Note: the PDK is modified. The flow below ran on ASAP7 with modified .lib files, in which the cells' delays, pin capacitances and power were randomly rescaled. The results are therefore not those of the original ASAP7. The other PDK files (.lef, .gds, wire RC) are unchanged.

[src/rtl/i2c_target.sv]
// I2C target (slave) with 7-bit address, byte write strobe and byte read request.
// SCL and SDA are synchronized into CLOCK; no clock stretching.
module i2c_target #(
  parameter logic [6:0]  ADDR = 7'h50,
  parameter int unsigned SYNC = 2
) (
  input  logic       CLOCK,
  input  logic       RESET,
  input  logic       sclin,
  input  logic       sdai,
  output logic       sdao,
  output logic       wrstb,
  output logic [7:0] wrdata,
  output logic       wrfirst,
  output logic       rdreq,
  input  logic [7:0] rddata,
  output logic       busy
);

  typedef enum logic [2:0] {
    S_IDLE, S_ADDR, S_AACK, S_WRBYTE, S_WACK, S_RDBYTE, S_RACK
  } state_t;

  state_t          state;
  logic [SYNC-1:0] scl_s, sda_s;
  logic            scl, sda, scl_d, sda_d;
  logic            start, stop, rise, fall;
  logic [7:0]      sr;
  logic [3:0]      cnt;
  logic            rw;
  logic            first_pend;

  always_ff @(posedge CLOCK or posedge RESET) begin
    if (RESET) begin
      scl_s <= '1;
      sda_s <= '1;
      scl_d <= 1'b1;
      sda_d <= 1'b1;
    end else begin
      scl_s <= {scl_s[SYNC-2:0], sclin};
      sda_s <= {sda_s[SYNC-2:0], sdai};
      scl_d <= scl;
      sda_d <= sda;
    end
  end

  assign scl   = scl_s[SYNC-1];
  assign sda   = sda_s[SYNC-1];
  assign start = scl & sda_d & ~sda;
  assign stop  = scl & ~sda_d & sda;
  assign rise  = scl & ~scl_d;
  assign fall  = ~scl & scl_d;

  always_ff @(posedge CLOCK or posedge RESET) begin
    if (RESET) begin
      state      <= S_IDLE;
      sdao       <= 1'b1;
      wrstb      <= 1'b0;
      wrdata     <= '0;
      wrfirst    <= 1'b0;
      rdreq      <= 1'b0;
      busy       <= 1'b0;
      sr         <= '0;
      cnt        <= '0;
      rw         <= 1'b0;
      first_pend <= 1'b0;
    end else begin
      wrstb <= 1'b0;
      rdreq <= 1'b0;
      if (start) begin
        state <= S_ADDR;
        cnt   <= '0;
        sdao  <= 1'b1;
        busy  <= 1'b0;
      end else if (stop) begin
        state <= S_IDLE;
        sdao  <= 1'b1;
        busy  <= 1'b0;
      end else begin
        case (state)
          S_IDLE: ;
          S_ADDR: begin
            if (rise) begin
              sr  <= {sr[6:0], sda};
              cnt <= cnt + 4'd1;
            end else if (fall && cnt == 4'd8) begin
              if (sr[7:1] == ADDR) begin
                sdao  <= 1'b0;
                busy  <= 1'b1;
                rw    <= sr[0];
                state <= S_AACK;
              end else begin
                state <= S_IDLE;
              end
            end
          end
          S_AACK: begin
            if (rise && rw) begin
              rdreq <= 1'b1;
            end else if (fall) begin
              cnt <= '0;
              if (!rw) begin
                sdao       <= 1'b1;
                first_pend <= 1'b1;
                state      <= S_WRBYTE;
              end else begin
                sr    <= rddata;
                sdao  <= rddata[7];
                state <= S_RDBYTE;
              end
            end
          end
          S_WRBYTE: begin
            if (rise) begin
              sr  <= {sr[6:0], sda};
              cnt <= cnt + 4'd1;
            end else if (fall && cnt == 4'd8) begin
              wrdata     <= sr;
              wrstb      <= 1'b1;
              wrfirst    <= first_pend;
              first_pend <= 1'b0;
              sdao       <= 1'b0;
              state      <= S_WACK;
            end
          end
          S_WACK: begin
            if (fall) begin
              sdao  <= 1'b1;
              cnt   <= '0;
              state <= S_WRBYTE;
            end
          end
          S_RDBYTE: begin
            // bit 7 is already on the bus; each fall shifts out the next one
            if (fall) begin
              if (cnt == 4'd7) begin
                sdao  <= 1'b1;
                state <= S_RACK;
              end else begin
                sdao <= sr[6];
                sr   <= {sr[6:0], 1'b0};
                cnt  <= cnt + 4'd1;
              end
            end
          end
          S_RACK: begin
            if (rise) begin
              if (!sda) begin
                rdreq <= 1'b1;
              end else begin
                busy  <= 1'b0;
                state <= S_IDLE;
              end
            end else if (fall) begin
              sr    <= rddata;
              sdao  <= rddata[7];
              cnt   <= '0;
              state <= S_RDBYTE;
            end
          end
          default: state <= S_IDLE;
        endcase
      end
    end
  end

endmodule

[config.mk]
export PLATFORM = asap7
export DESIGN_NAME = i2c_target
export DESIGN_NICKNAME = d
export VERILOG_FILES = /design/src/rtl/i2c_target.sv
export SDC_FILE = /design/constraint.sdc
export NUM_CORES = 1
export LEC_CHECK = 0
export ABC_CLOCK_PERIOD_IN_PS = 200
export BC_NLDM_LIB_FILES = /design/modified/asap7sc7p5t_AO_RVT_FF_nldm_211120.lib /design/modified/asap7sc7p5t_INVBUF_RVT_FF_nldm_220122.lib /design/modified/asap7sc7p5t_OA_RVT_FF_nldm_211120.lib /design/modified/asap7sc7p5t_SIMPLE_RVT_FF_nldm_211120.lib /design/modified/asap7sc7p5t_SEQ_RVT_FF_nldm_220123.lib
export BUFFER_PORTS_ARGS = -buffer_cell BUFx4_ASAP7_75t_R
export CORE_ASPECT_RATIO = 1.75
export CORE_MARGIN = 1.2
export CORE_UTILIZATION = 50
export CORNER = BC
export CTS_CLUSTER_SIZE = 10
export DETAILED_ROUTE_END_ITERATION = 12
export GPL_TIMING_DRIVEN = 0
export PLACE_DENSITY = 0.68
export SLEW_MARGIN = 20
export SYNTH_ARGS = -nofsm -noshare
export SYNTH_HDL_FRONTEND = slang
export SYNTH_SLANG_ARGS = --single-unit
export TNS_END_PERCENT = 100
[constraint.sdc]
# times in ps, capacitances in fF
create_clock -name CLOCK -period 200 [get_ports CLOCK]
set_input_delay 20 -clock CLOCK [delete_from_list [all_inputs] [get_ports CLOCK]]
set_output_delay 20 -clock CLOCK [all_outputs]
set_load 10 [all_outputs]
[asap7_excerpts/config.mk]
# Excerpt of asap7/config.mk
# The design's config.mk overrides what is set with ?=.
export DONT_USE_CELLS          = *x1p*_ASAP7* *xp*_ASAP7*
export DONT_USE_CELLS          += SDF* ICG*
export IO_PLACER_H             ?= M4
export IO_PLACER_V             ?= M5
export MIN_ROUTING_LAYER       ?= M2
export MIN_CLK_ROUTING_LAYER   ?= M4
export MAX_ROUTING_LAYER       ?= M7
[asap7_excerpts/tech.lef]
# Excerpt of asap7/lef/asap7_tech_1x_201209.lef
LAYER M2
  TYPE ROUTING ;
  DIRECTION HORIZONTAL ;
  WIDTH 0.018 ;
  PITCH 0.045 0.036 ;
END M2
LAYER M3
  TYPE ROUTING ;
  DIRECTION VERTICAL ;
  PITCH 0.036 ;
  WIDTH 0.018 ;
END M3
LAYER M4
  TYPE ROUTING ;
  DIRECTION HORIZONTAL ;
  PITCH 0.048 ;
  WIDTH 0.024 ;
END M4
LAYER M5
  TYPE ROUTING ;
  DIRECTION VERTICAL ;
  PITCH 0.048 ;
  WIDTH 0.024 ;
END M5
LAYER M6
  TYPE ROUTING ;
  DIRECTION HORIZONTAL ;
  PITCH 0.064 ;
  WIDTH 0.032 ;
END M6
LAYER M7
  TYPE ROUTING ;
  DIRECTION VERTICAL ;
  PITCH 0.064 ;
  WIDTH 0.032 ;
  TYPE ROUTING ;
  DIRECTION VERTICAL ;
END M7
# Excerpt of asap7/lef/asap7sc7p5t_28_R_1x_220121a.lef
SITE asap7sc7p5t
  CLASS CORE ;
  SIZE 0.054 BY 0.270 ;
END asap7sc7p5t
[asap7_excerpts/setRC.tcl]
# Excerpt of asap7/setRC.tcl
# kohm/um and fF/um, for estimates until the routed wires are extracted.
set_layer_rc -layer M2 -resistance 4.62311E-02 -capacitance 1.84542E-01
set_layer_rc -layer M3 -resistance 3.63251E-02 -capacitance 1.53955E-01
set_layer_rc -layer M4 -resistance 2.03083E-02 -capacitance 1.89434E-01
set_layer_rc -layer M5 -resistance 1.93005E-02 -capacitance 1.71593E-01
set_layer_rc -layer M6 -resistance 1.18619E-02 -capacitance 1.76146E-01
set_layer_rc -layer M7 -resistance 1.25311E-02 -capacitance 1.47030E-01
set_wire_rc -signal -resistance 3.23151E-02 -capacitance 1.73323E-01
set_wire_rc -clock -resistance 5.13971E-02 -capacitance 1.44549E-01
[asap7_excerpts/modified/cells.lib]
/* modified .lib: these are not the original PDK's values */
/* Excerpt of the modified library that the flow read. Cells: for some kinds of gate, the type with
   the most instances after synthesis of the first run. It also covers part of the worst setup path
   after layout of the first run. Some of that path's arcs have their delay table, with only the
   index points near the path's slews and loads. Of an arc's conditions, only those that set its
   delay on the path are kept. Further tables are examples, with their first few index points only.
   All files have the units and conditions of the first. Everything else is left out. */
/* /design/modified/asap7sc7p5t_AO_RVT_FF_nldm_211120.lib (modified) */
library (asap7sc7p5t_AO_RVT_FF_nldm_211120) {
  delay_model : table_lookup;
  capacitive_load_unit (1,ff);
  leakage_power_unit : "1pW";
  time_unit : "1ps";
  voltage_unit : "1V";
  nom_voltage : 0.77;
  lu_table_template (delay_template_7x7_x1) {
    variable_1 : input_net_transition;
    variable_2 : total_output_net_capacitance;
  }
  cell (AO21x1_ASAP7_75t_R) {
    area : 0.08748;
    leakage_power () {
      value : 33.6262;
    }
    pin (Y) {
      direction : output;
      function : "(A1 * A2) + (B)";
      timing () {
        related_pin : "A1";
        timing_sense : positive_unate;
        timing_type : combinational;
        cell_fall (delay_template_7x7_x1) {
          index_1 ("5, 10");
          index_2 ("0.72, 1.44");
          values ( \
            "10.978, 12.6596", \
            "12.1272, 13.8079" \
          );
        }
      }
    }
    pin (A1) {
      direction : input;
      capacitance : 0.601408;
    }
    pin (A2) {
      direction : input;
      capacitance : 0.615148;
    }
    pin (B) {
      direction : input;
      capacitance : 0.615429;
    }
  }
}
/* /design/modified/asap7sc7p5t_INVBUF_RVT_FF_nldm_220122.lib (modified) */
library (asap7sc7p5t_INVBUF_RVT_FF_nldm_211120) {
  lu_table_template (delay_template_7x7_x1) {
    variable_1 : input_net_transition;
    variable_2 : total_output_net_capacitance;
  }
  cell (BUFx12f_ASAP7_75t_R) {
    area : 0.26244;
    pin (Y) {
      direction : output;
      function : "A";
      timing () {
        related_pin : "A";
        timing_sense : positive_unate;
        timing_type : combinational;
        cell_fall (delay_template_7x7_x1) {
          index_1 ("10, 20");
          index_2 ("5.76, 11.52, 23.04");
          values ( \
            "12.6079, 14.1987, 16.8711", \
            "15.3469, 16.95, 19.6383" \
          );
        }
      }
    }
    pin (A) {
      direction : input;
      capacitance : 2.23751;
    }
  }
  cell (BUFx2_ASAP7_75t_R) {
    area : 0.0729;
    leakage_power () {
      value : 34.7914;
    }
    pin (Y) {
      direction : output;
      function : "A";
    }
    pin (A) {
      direction : input;
      capacitance : 0.496256;
    }
  }
  cell (INVx1_ASAP7_75t_R) {
    area : 0.04374;
    leakage_power () {
      value : 14.6773;
    }
    pin (Y) {
      direction : output;
      function : "!A";
    }
    pin (A) {
      direction : input;
      capacitance : 0.546973;
    }
  }
  cell (INVx4_ASAP7_75t_R) {
    area : 0.08748;
    pin (Y) {
      direction : output;
      function : "!A";
      timing () {
        related_pin : "A";
        timing_sense : negative_unate;
        timing_type : combinational;
        cell_fall (delay_template_7x7_x1) {
          index_1 ("20, 40, 80");
          index_2 ("2.88, 5.76");
          values ( \
            "8.41352, 11.7344", \
            "10.5273, 15.0135", \
            "13.0245, 18.9448" \
          );
        }
      }
    }
    pin (A) {
      direction : input;
      capacitance : 2.07464;
    }
  }
}
/* /design/modified/asap7sc7p5t_OA_RVT_FF_nldm_211120.lib (modified) */
library (asap7sc7p5t_OA_RVT_FF_nldm_211120) {
  lu_table_template (delay_template_7x7_x1) {
    variable_1 : input_net_transition;
    variable_2 : total_output_net_capacitance;
  }
  power_lut_template (power_template_7x7_x1) {
    variable_1 : input_transition_time;
    variable_2 : total_output_net_capacitance;
  }
  cell (OA21x2_ASAP7_75t_R) {
    area : 0.10206;
    leakage_power () {
      value : 47.3572;
    }
    pin (Y) {
      direction : output;
      function : "(A1 * B) + (A2 * B)";
      timing () {
        related_pin : "B";
        timing_sense : positive_unate;
        timing_type : combinational;
        when : "(A1 * !A2)";
        cell_rise (delay_template_7x7_x1) {
          index_1 ("10, 20");
          index_2 ("1.44, 2.88");
          values ( \
            "10.7974, 12.4034", \
            "11.9269, 13.5307" \
          );
        }
      }
      internal_power () {
        related_pin : "B";
        when : "(!A1 * A2)";
        rise_power (power_template_7x7_x1) {
          index_1 ("5, 10, 20");
          index_2 ("1.44, 2.88");
          values ( \
            "0.269742, 0.282225", \
            "0.262412, 0.274067", \
            "0.256504, 0.264844" \
          );
        }
      }
    }
    pin (A1) {
      direction : input;
      capacitance : 0.562705;
    }
    pin (A2) {
      direction : input;
      capacitance : 0.590126;
    }
    pin (B) {
      direction : input;
      capacitance : 0.579052;
    }
  }
}
/* /design/modified/asap7sc7p5t_SIMPLE_RVT_FF_nldm_211120.lib (modified) */
library (asap7sc7p5t_SIMPLE_RVT_FF_nldm_250407) {
  lu_table_template (delay_template_7x7) {
    variable_1 : input_net_transition;
    variable_2 : total_output_net_capacitance;
  }
  power_lut_template (power_template_7x7) {
    variable_1 : input_transition_time;
    variable_2 : total_output_net_capacitance;
  }
  cell (AND2x2_ASAP7_75t_R) {
    area : 0.08748;
    cell_leakage_power : 50.2642;
    leakage_power () {
      value : 50.2642;
    }
    pin (Y) {
      direction : output;
      function : "(A * B)";
      timing () {
        related_pin : "A";
        timing_sense : positive_unate;
        timing_type : combinational;
        cell_rise (delay_template_7x7) {
          index_1 ("5, 10");
          index_2 ("1.44, 2.88, 5.76");
          values ( \
            "9.38227, 10.9888, 13.7601", \
            "10.0085, 11.6135, 14.3811" \
          );
        }
      }
    }
    pin (A) {
      direction : input;
      capacitance : 0.441111;
    }
    pin (B) {
      direction : input;
      capacitance : 0.450069;
    }
  }
  cell (NAND2x1_ASAP7_75t_R) {
    area : 0.08748;
    cell_leakage_power : 37.2416;
    leakage_power () {
      value : 37.2416;
    }
    pin (Y) {
      direction : output;
      function : "(!A) + (!B)";
      timing () {
        related_pin : "B";
        timing_sense : negative_unate;
        timing_type : combinational;
        cell_rise (delay_template_7x7) {
          index_1 ("5, 10, 20");
          index_2 ("0.72, 1.44");
          values ( \
            "4.67221, 6.23407", \
            "5.8529, 7.43729", \
            "7.53465, 9.63" \
          );
        }
      }
      internal_power () {
        related_pin : "B";
        rise_power (power_template_7x7) {
          index_1 ("5, 10");
          index_2 ("0.72, 1.44, 2.88");
          values ( \
            "0.481725, 0.526681, 0.567815", \
            "0.439362, 0.478366, 0.523733" \
          );
        }
      }
    }
    pin (A) {
      direction : input;
      capacitance : 1.08977;
    }
    pin (B) {
      direction : input;
      capacitance : 1.09136;
    }
  }
  cell (NOR2x1_ASAP7_75t_R) {
    area : 0.08748;
    cell_leakage_power : 26.1476;
    leakage_power () {
      value : 26.1476;
    }
    pin (Y) {
      direction : output;
      function : "(!A * !B)";
      timing () {
        related_pin : "A";
        timing_sense : negative_unate;
        timing_type : combinational;
        cell_rise (delay_template_7x7) {
          index_1 ("5, 10");
          index_2 ("0.72, 1.44");
          values ( \
            "4.53052, 5.7919", \
            "5.3443, 6.64594" \
          );
        }
      }
    }
    pin (A) {
      direction : input;
      capacitance : 1.1766;
    }
    pin (B) {
      direction : input;
      capacitance : 1.19253;
    }
  }
  cell (OR3x1_ASAP7_75t_R) {
    area : 0.08748;
    cell_leakage_power : 46.5963;
    leakage_power () {
      value : 46.5963;
    }
    pin (Y) {
      direction : output;
      function : "(A) + (B) + (C)";
      timing () {
        related_pin : "B";
        timing_sense : positive_unate;
        timing_type : combinational;
        cell_fall (delay_template_7x7) {
          index_1 ("5, 10");
          index_2 ("0.72, 1.44");
          values ( \
            "12.1066, 13.7223", \
            "12.7731, 14.3845" \
          );
        }
      }
    }
    pin (A) {
      direction : input;
      capacitance : 0.483734;
    }
    pin (B) {
      direction : input;
      capacitance : 0.453758;
    }
    pin (C) {
      direction : input;
      capacitance : 0.478238;
    }
  }
  cell (TIEHIx1_ASAP7_75t_R) {
    area : 0.04374;
    cell_leakage_power : 0.501611;
    leakage_power () {
      value : 0.501611;
    }
    pin (H) {
      direction : output;
      function : "1";
    }
  }
  cell (XOR2x2_ASAP7_75t_R) {
    area : 0.16038;
    cell_leakage_power : 67.8196;
    leakage_power () {
      value : 67.8196;
    }
    pin (Y) {
      direction : output;
      function : "(A * !B) + (!A * B)";
      timing () {
        related_pin : "A";
        timing_sense : non_unate;
        timing_type : combinational;
        cell_rise (delay_template_7x7) {
          index_1 ("5, 10");
          index_2 ("1.44, 2.88");
          values ( \
            "19.7156, 21.9221", \
            "20.9679, 23.178" \
          );
        }
      }
    }
    pin (A) {
      direction : input;
      capacitance : 0.776744;
    }
    pin (B) {
      direction : input;
      capacitance : 0.843757;
    }
  }
}
/* /design/modified/asap7sc7p5t_SEQ_RVT_FF_nldm_220123.lib (modified) */
library (asap7sc7p5t_SEQ_RVT_FF_nldm_220123) {
  lu_table_template (delay_template_7x7) {
    variable_1 : input_net_transition;
    variable_2 : total_output_net_capacitance;
  }
  power_lut_template (passive_power_template_7x1) {
    variable_1 : input_transition_time;
  }
  cell (DFFASRHQNx1_ASAP7_75t_R) {
    area : 0.37908;
    leakage_power () {
      value : 154.444;
    }
    pin (QN) {
      direction : output;
      function : "IQN";
      timing () {
        related_pin : "CLK";
        timing_sense : non_unate;
        timing_type : rising_edge;
        cell_rise (delay_template_7x7) {
          index_1 ("10, 20, 40");
          index_2 ("5.76, 11.52, 23.04");
          values ( \
            "41.4068, 53.2868, 75.4034", \
            "43.3585, 55.234, 77.351", \
            "46.1863, 58.0571, 80.1878" \
          );
        }
      }
    }
    pin (CLK) {
      direction : input;
      capacitance : 0.372332;
      internal_power () {
        when : "(!D * !RESETN * !SETN * !QN)";
        rise_power (passive_power_template_7x1) {
          index_1 ("5, 10");
          values ( \
            "0.337845, 0.332957" \
          );
        }
      }
    }
    pin (D) {
      direction : input;
      capacitance : 0.461337;
    }
    pin (RESETN) {
      direction : input;
      capacitance : 0.594153;
    }
    pin (SETN) {
      direction : input;
      capacitance : 0.8617;
    }
    ff (IQN,IQNN) {
      clear : "!SETN";
      clocked_on : "CLK";
      next_state : "!D";
      preset : "!RESETN";
    }
  }
}
(results with the modified .lib)
The excerpt's cells in the synthesized netlist of the first run

Cells by type:

| cell                          | number | total area (um^2) |
|---|---|---|
| DFFASRHQNx1                   | 36     | 13.647 |
| INVx1                         | 33     | 1.443 |
| OA21x2                        | 27     | 2.756 |
| NAND2x1                       | 25     | 2.187 |
| AO21x1                        | 18     | 1.575 |
| AND2x2                        | 12     | 1.050 |
| OR3x1                         | 9      | 0.787 |
| NOR2x1                        | 7      | 0.612 |
| BUFx2                         | 6      | 0.437 |
| BUFx12f                       | 2      | 0.525 |
| INVx4                         | 2      | 0.175 |
| XOR2x2                        | 1      | 0.160 |
| TIEHIx1                       | 1      | 0.044 |
| types not in the excerpt (20) | 62     | 6.809 |
| all cells                     | 241    | 32.207 |

Slew, load and delay along the final worst setup path of the first run

With extracted wires. A load is pins plus wire; the timer also models wire resistance, so a delay can differ from the table's value at that load.

Path type: reg-to-reg
Launch clock arrival: 32.3 ps

Arc by arc:

| cell        | arc       | edge in and out | wire delay to the input (ps) | slew at the input (ps) | fanout | load capacitance (fF) | cell delay (ps) |
|---|---|---|---|---|---|---|---|
| DFFASRHQNx1 | CLK to QN | rise to rise    | 0.0                          | 17.7                   | 9      | 7.27                  | 45.5 |
| INVx4       | A to Y    | rise to fall    | 0.6                          | 39.4                   | 2      | 3.31                  | 11.0 |
| BUFx12f     | A to Y    | fall to fall    | 0.2                          | 14.5                   | 10     | 8.61                  | 14.1 |
| OR3x1       | B to Y    | fall to fall    | 2.0                          | 9.9                    | 1      | 0.94                  | 13.2 |
| AO21x1      | A2 to Y   | fall to fall    | 0.1                          | 6.3                    | 1      | 0.67                  | 10.6 |
| AO21x1      | A1 to Y   | fall to fall    | 0.1                          | 5.4                    | 1      | 1.20                  | 12.2 |
| BUFx6f      | A to Y    | fall to fall    | 0.0                          | 7.3                    | 7      | 10.53                 | 13.6 |
| BUFx12f     | A to Y    | fall to fall    | 2.7                          | 15.2                   | 10     | 8.48                  | 14.3 |
| NAND2x1     | B to Y    | fall to rise    | 1.6                          | 9.1                    | 1      | 0.63                  | 5.4 |
| OA21x2      | B to Y    | rise to rise    | 0.0                          | 10.5                   | 1      | 0.54                  | 9.8 |

Arrival time: 189.4 ps
Data required time: 223.0 ps
Slack: 33.6 ps

(results with the modified .lib)
==> results_dict.tcl, run 1 <==
set metrics [dict create \
    setup_tns_ps 0 \
    ant_nets 0 \
    avgSynthCellArea_um2 0.134 \
    ys_warn_count 1 \
    fmax_mhz 6010 \
    drive_above_1_share_pct 34.0 \
    power_frac_comb_pct 35.2 \
    wl_m2_um 194 \
    synth_comb_area_leader "simple AND/OR/NAND/NOR gates" \
    min_to "sr[4]" \
    path_delay_family "buffers and inverters" \
    diodes 0 \
    irDropWorstVdd_mv 4.60 \
    post_drt_via_cell_ratio 6.10 \
    dpl.cell_count 376 \
    nets 323 \
    first_iter_violations 25 \
    synth-seq-cells 36 \
    ys.flop_type "DFFASRHQNx1" \
    drc 0 \
    route.m4.wl_um 36 \
    core_um2 61.5 \
    whs_path_depth 3 \
    overflow 0 \
    clk_path_buf_depth 2 \
    place.gp.congestion 0.522 \
    grt_setup_unrepaired "false" \
    grt_max_degree 37 \
    whs_ps 9.96 \
    postCtsHoldBufs 2 \
    worstPathRequired_ps 223 \
    run_status "finished, final reports clean" \
    drv_slew 0 \
    grt_pass1_wl_mm 1.06 \
    path_max_fanout 10 \
    finalHoldViolCount 0 \
    ios 25 \
    path_buf_inv 4 \
    path_cells "INVx4, BUFx12f, OR3x1, AO21x1, AO21x1, BUFx6f, BUFx12f, NAND2x1, OA21x2" \
    cts_resized 0 \
    switching_share_pct 31.1 \
    skew_ps 2.41 \
    synth-adder-area-share_pct 0 \
    power_density_mw_per_mm2 18400 \
    dr_wl_m3_um 390 \
    leakage_nw 11.5 \
    rrSetupSlack_ps 34 \
    endpoint_kind "flop" \
    grt_pass1_vias 2325 \
    clkPwrFrac_pct 22.3 \
    die_y_um 13.0 \
    cts_buffers 5 \
    postCtsSetupBuffers 0 \
    worstHoldStart "rddata[4]" \
    cp.arrival_ps 189 \
    netlist_instances 241 \
    cts_tree "done" \
    synth-simple-area-share_pct 25.5 \
    insertion_delay_ps 33 \
    maxSlewHeadroom_pct 31.0 \
    htree_levels 2 \
    worst_slew_pin_slew_ps 221 \
    maxCapViolations 0 \
    cts_sinks 36 \
    setup_viol 0 \
    synthesis.area_um2 32.2 \
    synthDistinctLibCells 33 \
    critPathKind "flop to flop" \
    synth_compound_area_share_pct 22.5 \
    synth_xor_area_share_pct 0.498 \
    r2r_end "sr[6]" \
    stdcell_count 388 \
    wl_per_cell_um 1.66 \
    min_period_ps 166 \
    async_flop_share_pct 100 \
    yosysSeqAreaShare_pct 42.4 \
    cts_root_buf "BUFx2" \
    grt_use_total_pct 7.76 \
    via_count 2367 \
    p_int_mw 0.500 \
    reg2reg_depth 9 \
    die_w_um 8.47 \
    clkSlewWorstSetupHoldPaths_ps 18 \
    fillers 366 \
    portBuffers 24 \
    routed_wl_um 646 \
    start_kind "flop" \
    crit_path_max_incr_delay_ps 45 \
    area_growth_pct 22.3 \
    seqPwrFrac_pct 42.5 \
    reg2reg_from "scl_s[1]" \
    top_layer "M5" \
    dp_hpwl_um 504 \
    period_share_pct 83.2 \
    dieArea_um2 110 \
    hold_path_class "input pin to flop" \
    power_switching_mw 0.226 \
    std_cell_rows 38 \
    layout_common_cells "36 x DFFASRHQNx1, 36 x TIEHIx1, 33 x INVx1" \
    dr.pass1.iters 3 \
    start_util_pct 52.4 \
    cp_slowest_cell "DFFASRHQNx1" \
]
[metrics by stage]
step	power, mW	area (um2)	worst slack, ps	utilization [%]
3_3_place_gp	0.564	38.4	37.7	62.4
3_5_place_dp	0.565	38.4	39.7	62.4
5_1_grt	0.746	39.4	28.8	64.0
4_1_cts	0.725	39.2	36.6	63.8
2_1_floorplan	0.522	33.7	51.2	-
6_report	0.726	39.4	33.6	64.0
[power by group through the flow]
stage	Combinational (mW)	Clock, mW	Sequential, mW
floorplan	0.219	0	0.303
global placement	0.251	0	0.313
detailed placement	0.252	0	0.312
CTS	0.254	0.164	0.307
global route	0.265	0.171	0.310
finish	0.256	0.162	0.308
[final cells by class]
class	instances	area (um2)	area share [%]
sequential	36	13.6	34.7
buffer	10	1.20	3.04
timing repair buffer	28	2.74	6.96
clock buffer	8	0.685	1.74
multi-input combinational	158	15.6	39.7
tie	36	1.57	4.00
tap	76	2.22	5.63
inverter	36	1.68	4.26
[sequential cells by signal (all words and copies together) (netlist names)]
name	count
sr	8
wrdata	8
cnt	4
state	3
scl_s	2
sda_s	2
busy	1
first_pend	1
rdreq	1
rw	1
scl_d	1
sda_d	1
sdao	1
wrfirst	1
wrstb	1
[synthesized netlist by cell type (all sizes together), types with 5 or more instances]
cell,count,area (um2)
INV,36,1.68
AO21,18,1.57
BUF,10,1.20
OR3,11,1.05
AND3,9,0.787
AND4,10,1.02
NAND2,25,2.19
AOI21,5,0.583
AND2,13,1.20
OR2,6,0.525
NOR2,7,0.612
OA211,7,0.816
DFFASRHQN,36,13.6
OA21,27,2.76
[worst reg2reg max path: stages, from the launching register on]
cell and delay (ps):
DFFASRHQNx1 45, INVx4 12, BUFx12f 14, OR3x1 15
AO21x1 11, AO21x1 12, BUFx6f 14, BUFx12f 17
NAND2x1 7, OA21x2 10
[worst max-delay path by stage]
stage / startpoint / end / slack (ps) / cells past startpoint
finish: scl_s[1] / sr[6] / 34 / 9
global route: scl_d / wrdata[2] / 29 / 6
CTS: scl_s[1] / sr[6] / 37 / 9
detailed placement: scl_s[1] / sr[6] / 40 / 9
global placement: state[2] / sr[6] / 38 / 8
floorplan: scl_s[1] / sr[6] / 51 / 9
[cells by family after synthesis]
group | after synthesis
and+or+nand+nor | 88
AOI/OAI and AO/OA | 69
buffers and inverters | 46
DFF | 36
xor gates and xnor gates | 1
other | 1
[metal layers]
layer | GRT usage, % | vias to the layer above
M1 | - | 924
M2 | 13.3 | 1330
M3 | 19.0 | 86
M4 | 1.82 | 27
M5 | 3.06 | 0
M6 | 0 | 0
M7 | 0 | -
Power figures use the tool's default switching activity.
==> inputs of run 2 (changes only) <==
- ABC_CLOCK_PERIOD_IN_PS: 200 -> 135
- PLACE_DENSITY: 0.68 -> 0.71
- clock period: 200 -> 135 ps (I/O delays scaled with it)
(results with the modified .lib)
==> run 2 against run 1 <==
The flow now finishes with violations (setup timing). Die area did not move. Via count increased by 4.5%. Count of clock-buffer cells in the layout is the same. Maximum frequency rose by 14%. Combinational power rose by 68%. Register-to-register slack lost 45 ps. First-iteration DRC count up 40%.
==> results_dict.tcl, run 2 (synthesized netlist as in run 1, its figures left out) <==
set metrics [dict create \
    dr_wl_m3_um 423 \
    r2r_end "sr[5]" \
    period_share_pct 108 \
    reg2reg_depth 8 \
    maxCapViolations 0 \
    htree_levels 2 \
    power_density_mw_per_mm2 26700 \
    fin_util_pct 68.4 \
    path_cells "BUFx3, AND3x1, AO221x1, AO21x1, BUFx6f, BUFx12f, NAND2x2, OA21x2" \
    run_status "complete, but fails checks" \
    finalPower_mw 1.12 \
    grt_setup_unrepaired "true" \
    first_iter_violations 35 \
    cts_tree "done" \
    violations "setup timing" \
    maxSlewHeadroom_pct 31.1 \
    grt_use_total_pct 8.13 \
    portBuffers 24 \
    whs_path_depth 3 \
    routed_wl_um 680 \
    cp_slowest_cell "DFFASRHQNx1" \
    min_period_ps 146 \
    overflow 0 \
    path_max_fanout 5 \
    endpoint_kind "flop" \
    drc 0 \
    stdcell_count 408 \
    ios 25 \
    start_util_pct 52.4 \
    grt_max_degree 37 \
    reg2reg_from "state[2]" \
    setup_viol 20 \
    reg_top3 "sr: 8 flops, wrdata: 8 flops, cnt: 4 flops" \
    layout_setup_ws_ps -11.2 \
    power_frac_comb_pct 38.2 \
    cts_buffers 5 \
    min_to "sr[4]" \
    dp_hpwl_um 508 \
    dr.pass1.iters 2 \
    drv_slew 0 \
    layout_common_cells "36 x DFFASRHQNx1, 36 x TIEHIx1, 29 x INVx1" \
    start_kind "flop" \
    worstHoldStart "rddata[4]" \
    worst_slew_pin_slew_ps 220 \
    seqPwrFrac_pct 40.6 \
    rrSetupSlack_ps -11 \
    finalHoldViolCount 0 \
    core_um2 61.5 \
    route.m4.wl_um 31 \
    via_count 2474 \
    area_growth_pct 30.6 \
    insertion_delay_ps 32 \
    irDropWorstVdd_mv 6.20 \
    die_y_um 13.0 \
    power_switching_mw 0.342 \
    cts_root_buf "BUFx2" \
    std_cell_rows 38 \
    place.gp.congestion 0.534 \
    clk_path_buf_depth 2 \
    dpl.cell_count 376 \
    ant_nets 0 \
    path_delay_family "buffers and inverters" \
    critPathKind "flop to flop" \
    leakage_nw 13.2 \
    clkSlewWorstSetupHoldPaths_ps 18 \
    cts_sinks 36 \
    fmax_mhz 6840 \
    wl_per_cell_um 1.67 \
    path_buf_inv 3 \
    whs_ps 4.19 \
    clkPwrFrac_pct 21.2 \
    grt_pass1_wl_mm 1.10 \
    crit_path_max_incr_delay_ps 39 \
    grt_pass1_vias 2375 \
    diodes 0 \
    drive_above_1_share_pct 40.1 \
    wl_m2_um 202 \
    die_w_um 8.47 \
    worstPathRequired_ps 158 \
    cp.arrival_ps 169 \
    nets 343 \
    dieArea_um2 110 \
    skew_ps 2.31 \
    p_int_mw 0.782 \
    switching_share_pct 30.4 \
    post_drt_via_cell_ratio 6.06 \
    hold_path_class "input pin to flop" \
]
-- run 2: worst min-delay path, cell delays in order --
cell and delay [ps]:
BUFx4 14, OA21x2 10, OA21x2 9
-- run 2: power groups by stage --
stage / combinational [mW] / sequential, mW / clock, mW
2_1_floorplan: 0.328 / 0.450 / 0
3_3_place_gp: 0.375 / 0.464 / 0
3_5_place_dp: 0.377 / 0.464 / 0
4_1_cts: 0.416 / 0.457 / 0.242
5_1_grt: 0.443 / 0.462 / 0.256
6_report: 0.429 / 0.457 / 0.239
-- run 2: layer usage --
metal	share of wire, %	up-vias	global-route usage (%)
M1	-	964	-
M7	0	-	0
M3	62	99	20.5
M2	30	1390	13.3
M6	0	0	0
M4	4.6	21	1.94
M5	3.2	0	3.06
-- run 2: how the worst max path moves through the flow --
stage                  start  slack (ps)  depth (start not counted)   endpoint
floorplan           scl_s[1]         -13                          9      sr[6]
finish              state[2]         -11                          8      sr[5]
detailed placement     scl_d         -26                          6  wrdata[1]
CTS                    sda_d          -9                          8      sr[3]
global route        state[2]         -15                          8      sr[6]
global placement    state[2]         -26                          8      sr[6]
-- run 2: repair_timing --
item | CTS | global route
pin swaps | 4 | 2
hold buffers | 4 | 0
setup buffers | 16 | 3
cloned | 1 | 0
setup endpoints to repair | 25 | 22
endpoints found under the hold margin | 2 | 0
gates resized for setup | 18 | 4
-- run 2: layout make-up --
class | instances | area (um2)
multi-input cells | 158 | 15.9
tie cells | 36 | 1.57
plain buffers | 10 | 1.68
fillers | 368 | 19.4
flip-flops and latches | 36 | 13.6
well taps | 76 | 2.22
clock buffers | 8 | 0.685
repair buffers | 48 | 4.62
inverters | 36 | 1.76
-- run 2: per-stage QoR --
step	setup TNS (ps)	area (um2)	setup WS, ps
final	-132	42.1	-11.2
after floorplan	-109	33.9	-13.3
after global placement	-404	38.6	-25.7
after global routing	-203	42.1	-14.7
after detailed placement	-418	38.6	-25.9
after CTS	-83.9	41.6	-9.27
==> inputs of run 3 (changes only) <==
- ABC_AREA: not set -> 1
- CELL_PAD_IN_SITES_DETAIL_PLACEMENT: not set -> 0
- CELL_PAD_IN_SITES_GLOBAL_PLACEMENT: not set -> 1
- CORE_UTILIZATION: 50 -> 43
- PLACE_DENSITY: 0.71 -> 0.75
(results with the modified .lib)
==> run 3 against run 2 <==
The run still ends with setup timing unresolved. Maximum frequency rose by 4.8%. Non-clock buffer count rose by 8. Final area rose by 9.7%. Largest power group is now combinational cells.
==> results_dict.tcl, run 3 <==
set metrics [dict create \
    dp_hpwl_um 536 \
    worstHoldStart "rddata[4]" \
    portBuffers 24 \
    htree_levels 2 \
    ys_warn_count 1 \
    synth.most_common_cell "OAI21x1" \
    hold_path_class "input pin to flop" \
    maxCapViolations 0 \
    leakage_nw 13.5 \
    cp.arrival_ps 166 \
    finalHoldViolCount 0 \
    grt_use_total_pct 6.63 \
    min_to "sr[4]" \
    ys.flop_type "DFFASRHQNx1" \
    critPathKind "flop to flop" \
    run_status "complete, but fails checks" \
    start_kind "flop" \
    reg_top3 "sr: 8 flops, wrdata: 8 flops, cnt: 4 flops" \
    reg2reg_from "state[0]" \
    synth-seq-cells 36 \
    setup_viol 17 \
    drv_slew 0 \
    layout_commonest_cell "OAI21x1" \
    synthesis.area_um2 35.3 \
    path_max_fanout 9 \
    place.gp.congestion 0.508 \
    routed_wl_um 698 \
    clkSlewWorstSetupHoldPaths_ps 13 \
    ios 25 \
    core_um2 79.0 \
    post_drt_via_cell_ratio 5.56 \
    grt_pass1_wl_mm 1.13 \
    fillers 468 \
    drc 0 \
    overflow 0 \
    worst_slew_pin_slew_ps 222 \
    die_y_um 14.4 \
    min_period_ps 140 \
    grt_max_degree 37 \
    grt_pass1_vias 2364 \
    avgSynthCellArea_um2 0.133 \
    insertion_delay_ps 36 \
    cts_buffers 5 \
    final_area_um2 46.1 \
    dpl_cell_area_um2 42.0 \
    first_iter_violations 46 \
    irDropWorstVdd_mv 8.92 \
    synth_largest_area_cell "DFFASRHQNx1" \
    area_growth_pct 30.5 \
    yosys.area.top_type_share_pct 38.6 \
    yosysSeqAreaShare_pct 38.6 \
    synthDistinctLibCells 31 \
    synth_area_leaders "DFFASRHQNx1 39%, OAI21x1 14%, NAND2x1 7.4%, NOR2x1 6.7%, INVx1 4.6%" \
    cts_tree "done" \
    cts_root_buf "BUFx4" \
    fmax_mhz 7170 \
    r2r_end "sdao" \
    whs_ps 1.01 \
    reg2reg_depth 9 \
    worstPathRequired_ps 161 \
    endpoint_kind "flop" \
    std_cell_rows 43 \
    synth_common_cells "41 x OAI21x1, 37 x INVx1, 36 x DFFASRHQNx1, 30 x NAND2x1, 27 x NOR2x1" \
    cts_sinks 36 \
    dr.pass1.iters 2 \
    diodes 0 \
    drive_above_1_share_pct 32.6 \
    multi_input_area_um2 18.7 \
    nets 374 \
    async_flop_share_pct 100 \
    wl_per_cell_um 1.56 \
    power_density_mw_per_mm2 28200 \
    whs_path_depth 4 \
    start_util_pct 44.7 \
    netlist_instances 266 \
    ant_nets 0 \
    skew_ps 1.86 \
    dieArea_um2 133 \
    layout_setup_ws_ps -4.51 \
    maxSlewHeadroom_pct 30.5 \
    clk_path_buf_depth 2 \
    die_w_um 9.25 \
    grt_setup_unrepaired "true" \
    period_share_pct 103 \
    rrSetupSlack_ps -5 \
    layout_common_cells "41 x OAI21x1, 36 x DFFASRHQNx1, 36 x TIEHIx1" \
    via_count 2493 \
    violations "setup timing" \
    final-seq-area_um2 13.6 \
]
==> run 3: changes by cell type in the layout (fill, tap and decap cells not counted), moves of 6 or more <==
cell,previous run,this run
AND2x2,12,6
OR3x1,9,3
AND4x1,10,2
OA21x2,27,11
OA211x2,7,1
NOR2x1,7,24
BUFx6f,6,14
OAI21x1,3,41
==> run 3: metal layers <==
layer / vias to the layer above / wire length (um) / track usage, %
M7: - / 0 / 0
M6: 0 / 0 / 0
M5: 0 / 22 / 2.39
M4: 15 / 26 / 1.09
M3: 73 / 418 / 16.3
M2: 1398 / 231 / 11.8
M1: 1007 / - / -
==> run 3: cell type report <==
class,instances,share of cell area (%)
buffer,10,3.19
timing repair buffer,56,11.9
sequential,36,29.6
tie,36,3.41
multi-input combinational,176,40.5
inverter,41,4.46
clock buffer,7,1.58
tap,86,5.44
==> run 3: what timing repair did <==
| action | 4_1_cts | 5_1_grt |
|---|---|---|
| endpoints found under the setup margin | 26 | 26 |
| setup buffers | 18 | 4 |
| hold endpoints to repair | 7 | 1 |
| hold buffers | 9 | 1 |
| resized for setup | 8 | 8 |
| pin swaps | 4 | 4 |
==> run 3: metrics by stage <==
step | total power, mW | worst slack [ps] | std cells | util (%) | TNS, ps
6_report | 1.30 | -4.51 | 448 | 58.4 | -43.4
5_1_grt | 1.35 | -8.59 | 448 | 58.4 | -137
4_1_cts | 1.29 | -5.24 | 443 | 57.3 | -58.3
3_5_place_dp | 0.973 | -15.2 | 411 | 53.2 | -276
3_3_place_gp | 0.970 | -15.4 | 411 | 53.2 | -260
2_1_floorplan | 0.891 | -7.09 | 301 | - | -56.4
==> run 3: worst max-delay path by stage <==
stage / from / endpoint
after detailed placement: state[1] / sr[0]
after floorplan: state[1] / sr[0]
after CTS: state[0] / cnt[2]
final: state[0] / sdao
after global placement: state[2] / sr[3]
after global routing: state[0] / sdao
==> run 3: cells by family after synthesis <==
logic type / Yosys count / share of synthesized area [%]
other cells: 1 / 0.124
flops: 36 / 38.6
compound gates: 73 / 22.4
xor+xnor: 2 / 0.908
simple gates: 101 / 27.7
buf+inv: 53 / 10.2
==> run 3: worst max-delay path: stages, from the launching register on <==
cell and delay (ps):
DFFASRHQNx1 30, BUFx6f 14, INVx6 10, AND3x2 17
AND2x2 12, OR3x1 8, BUFx6f 10, BUFx3 14
NOR2x1 7, OAI21x1 5
==> run 3: power breakdown <==
| part | switching, mW | internal, mW | leakage [nW] |
|---|---|---|---|
| clock network | 0.111 | 0.163 | 0.222 |
| registers | 0.0341 | 0.378 | 3.12 |
| logic | 0.319 | 0.293 | 10.2 |
| total | 0.464 | 0.835 | 13.5 |
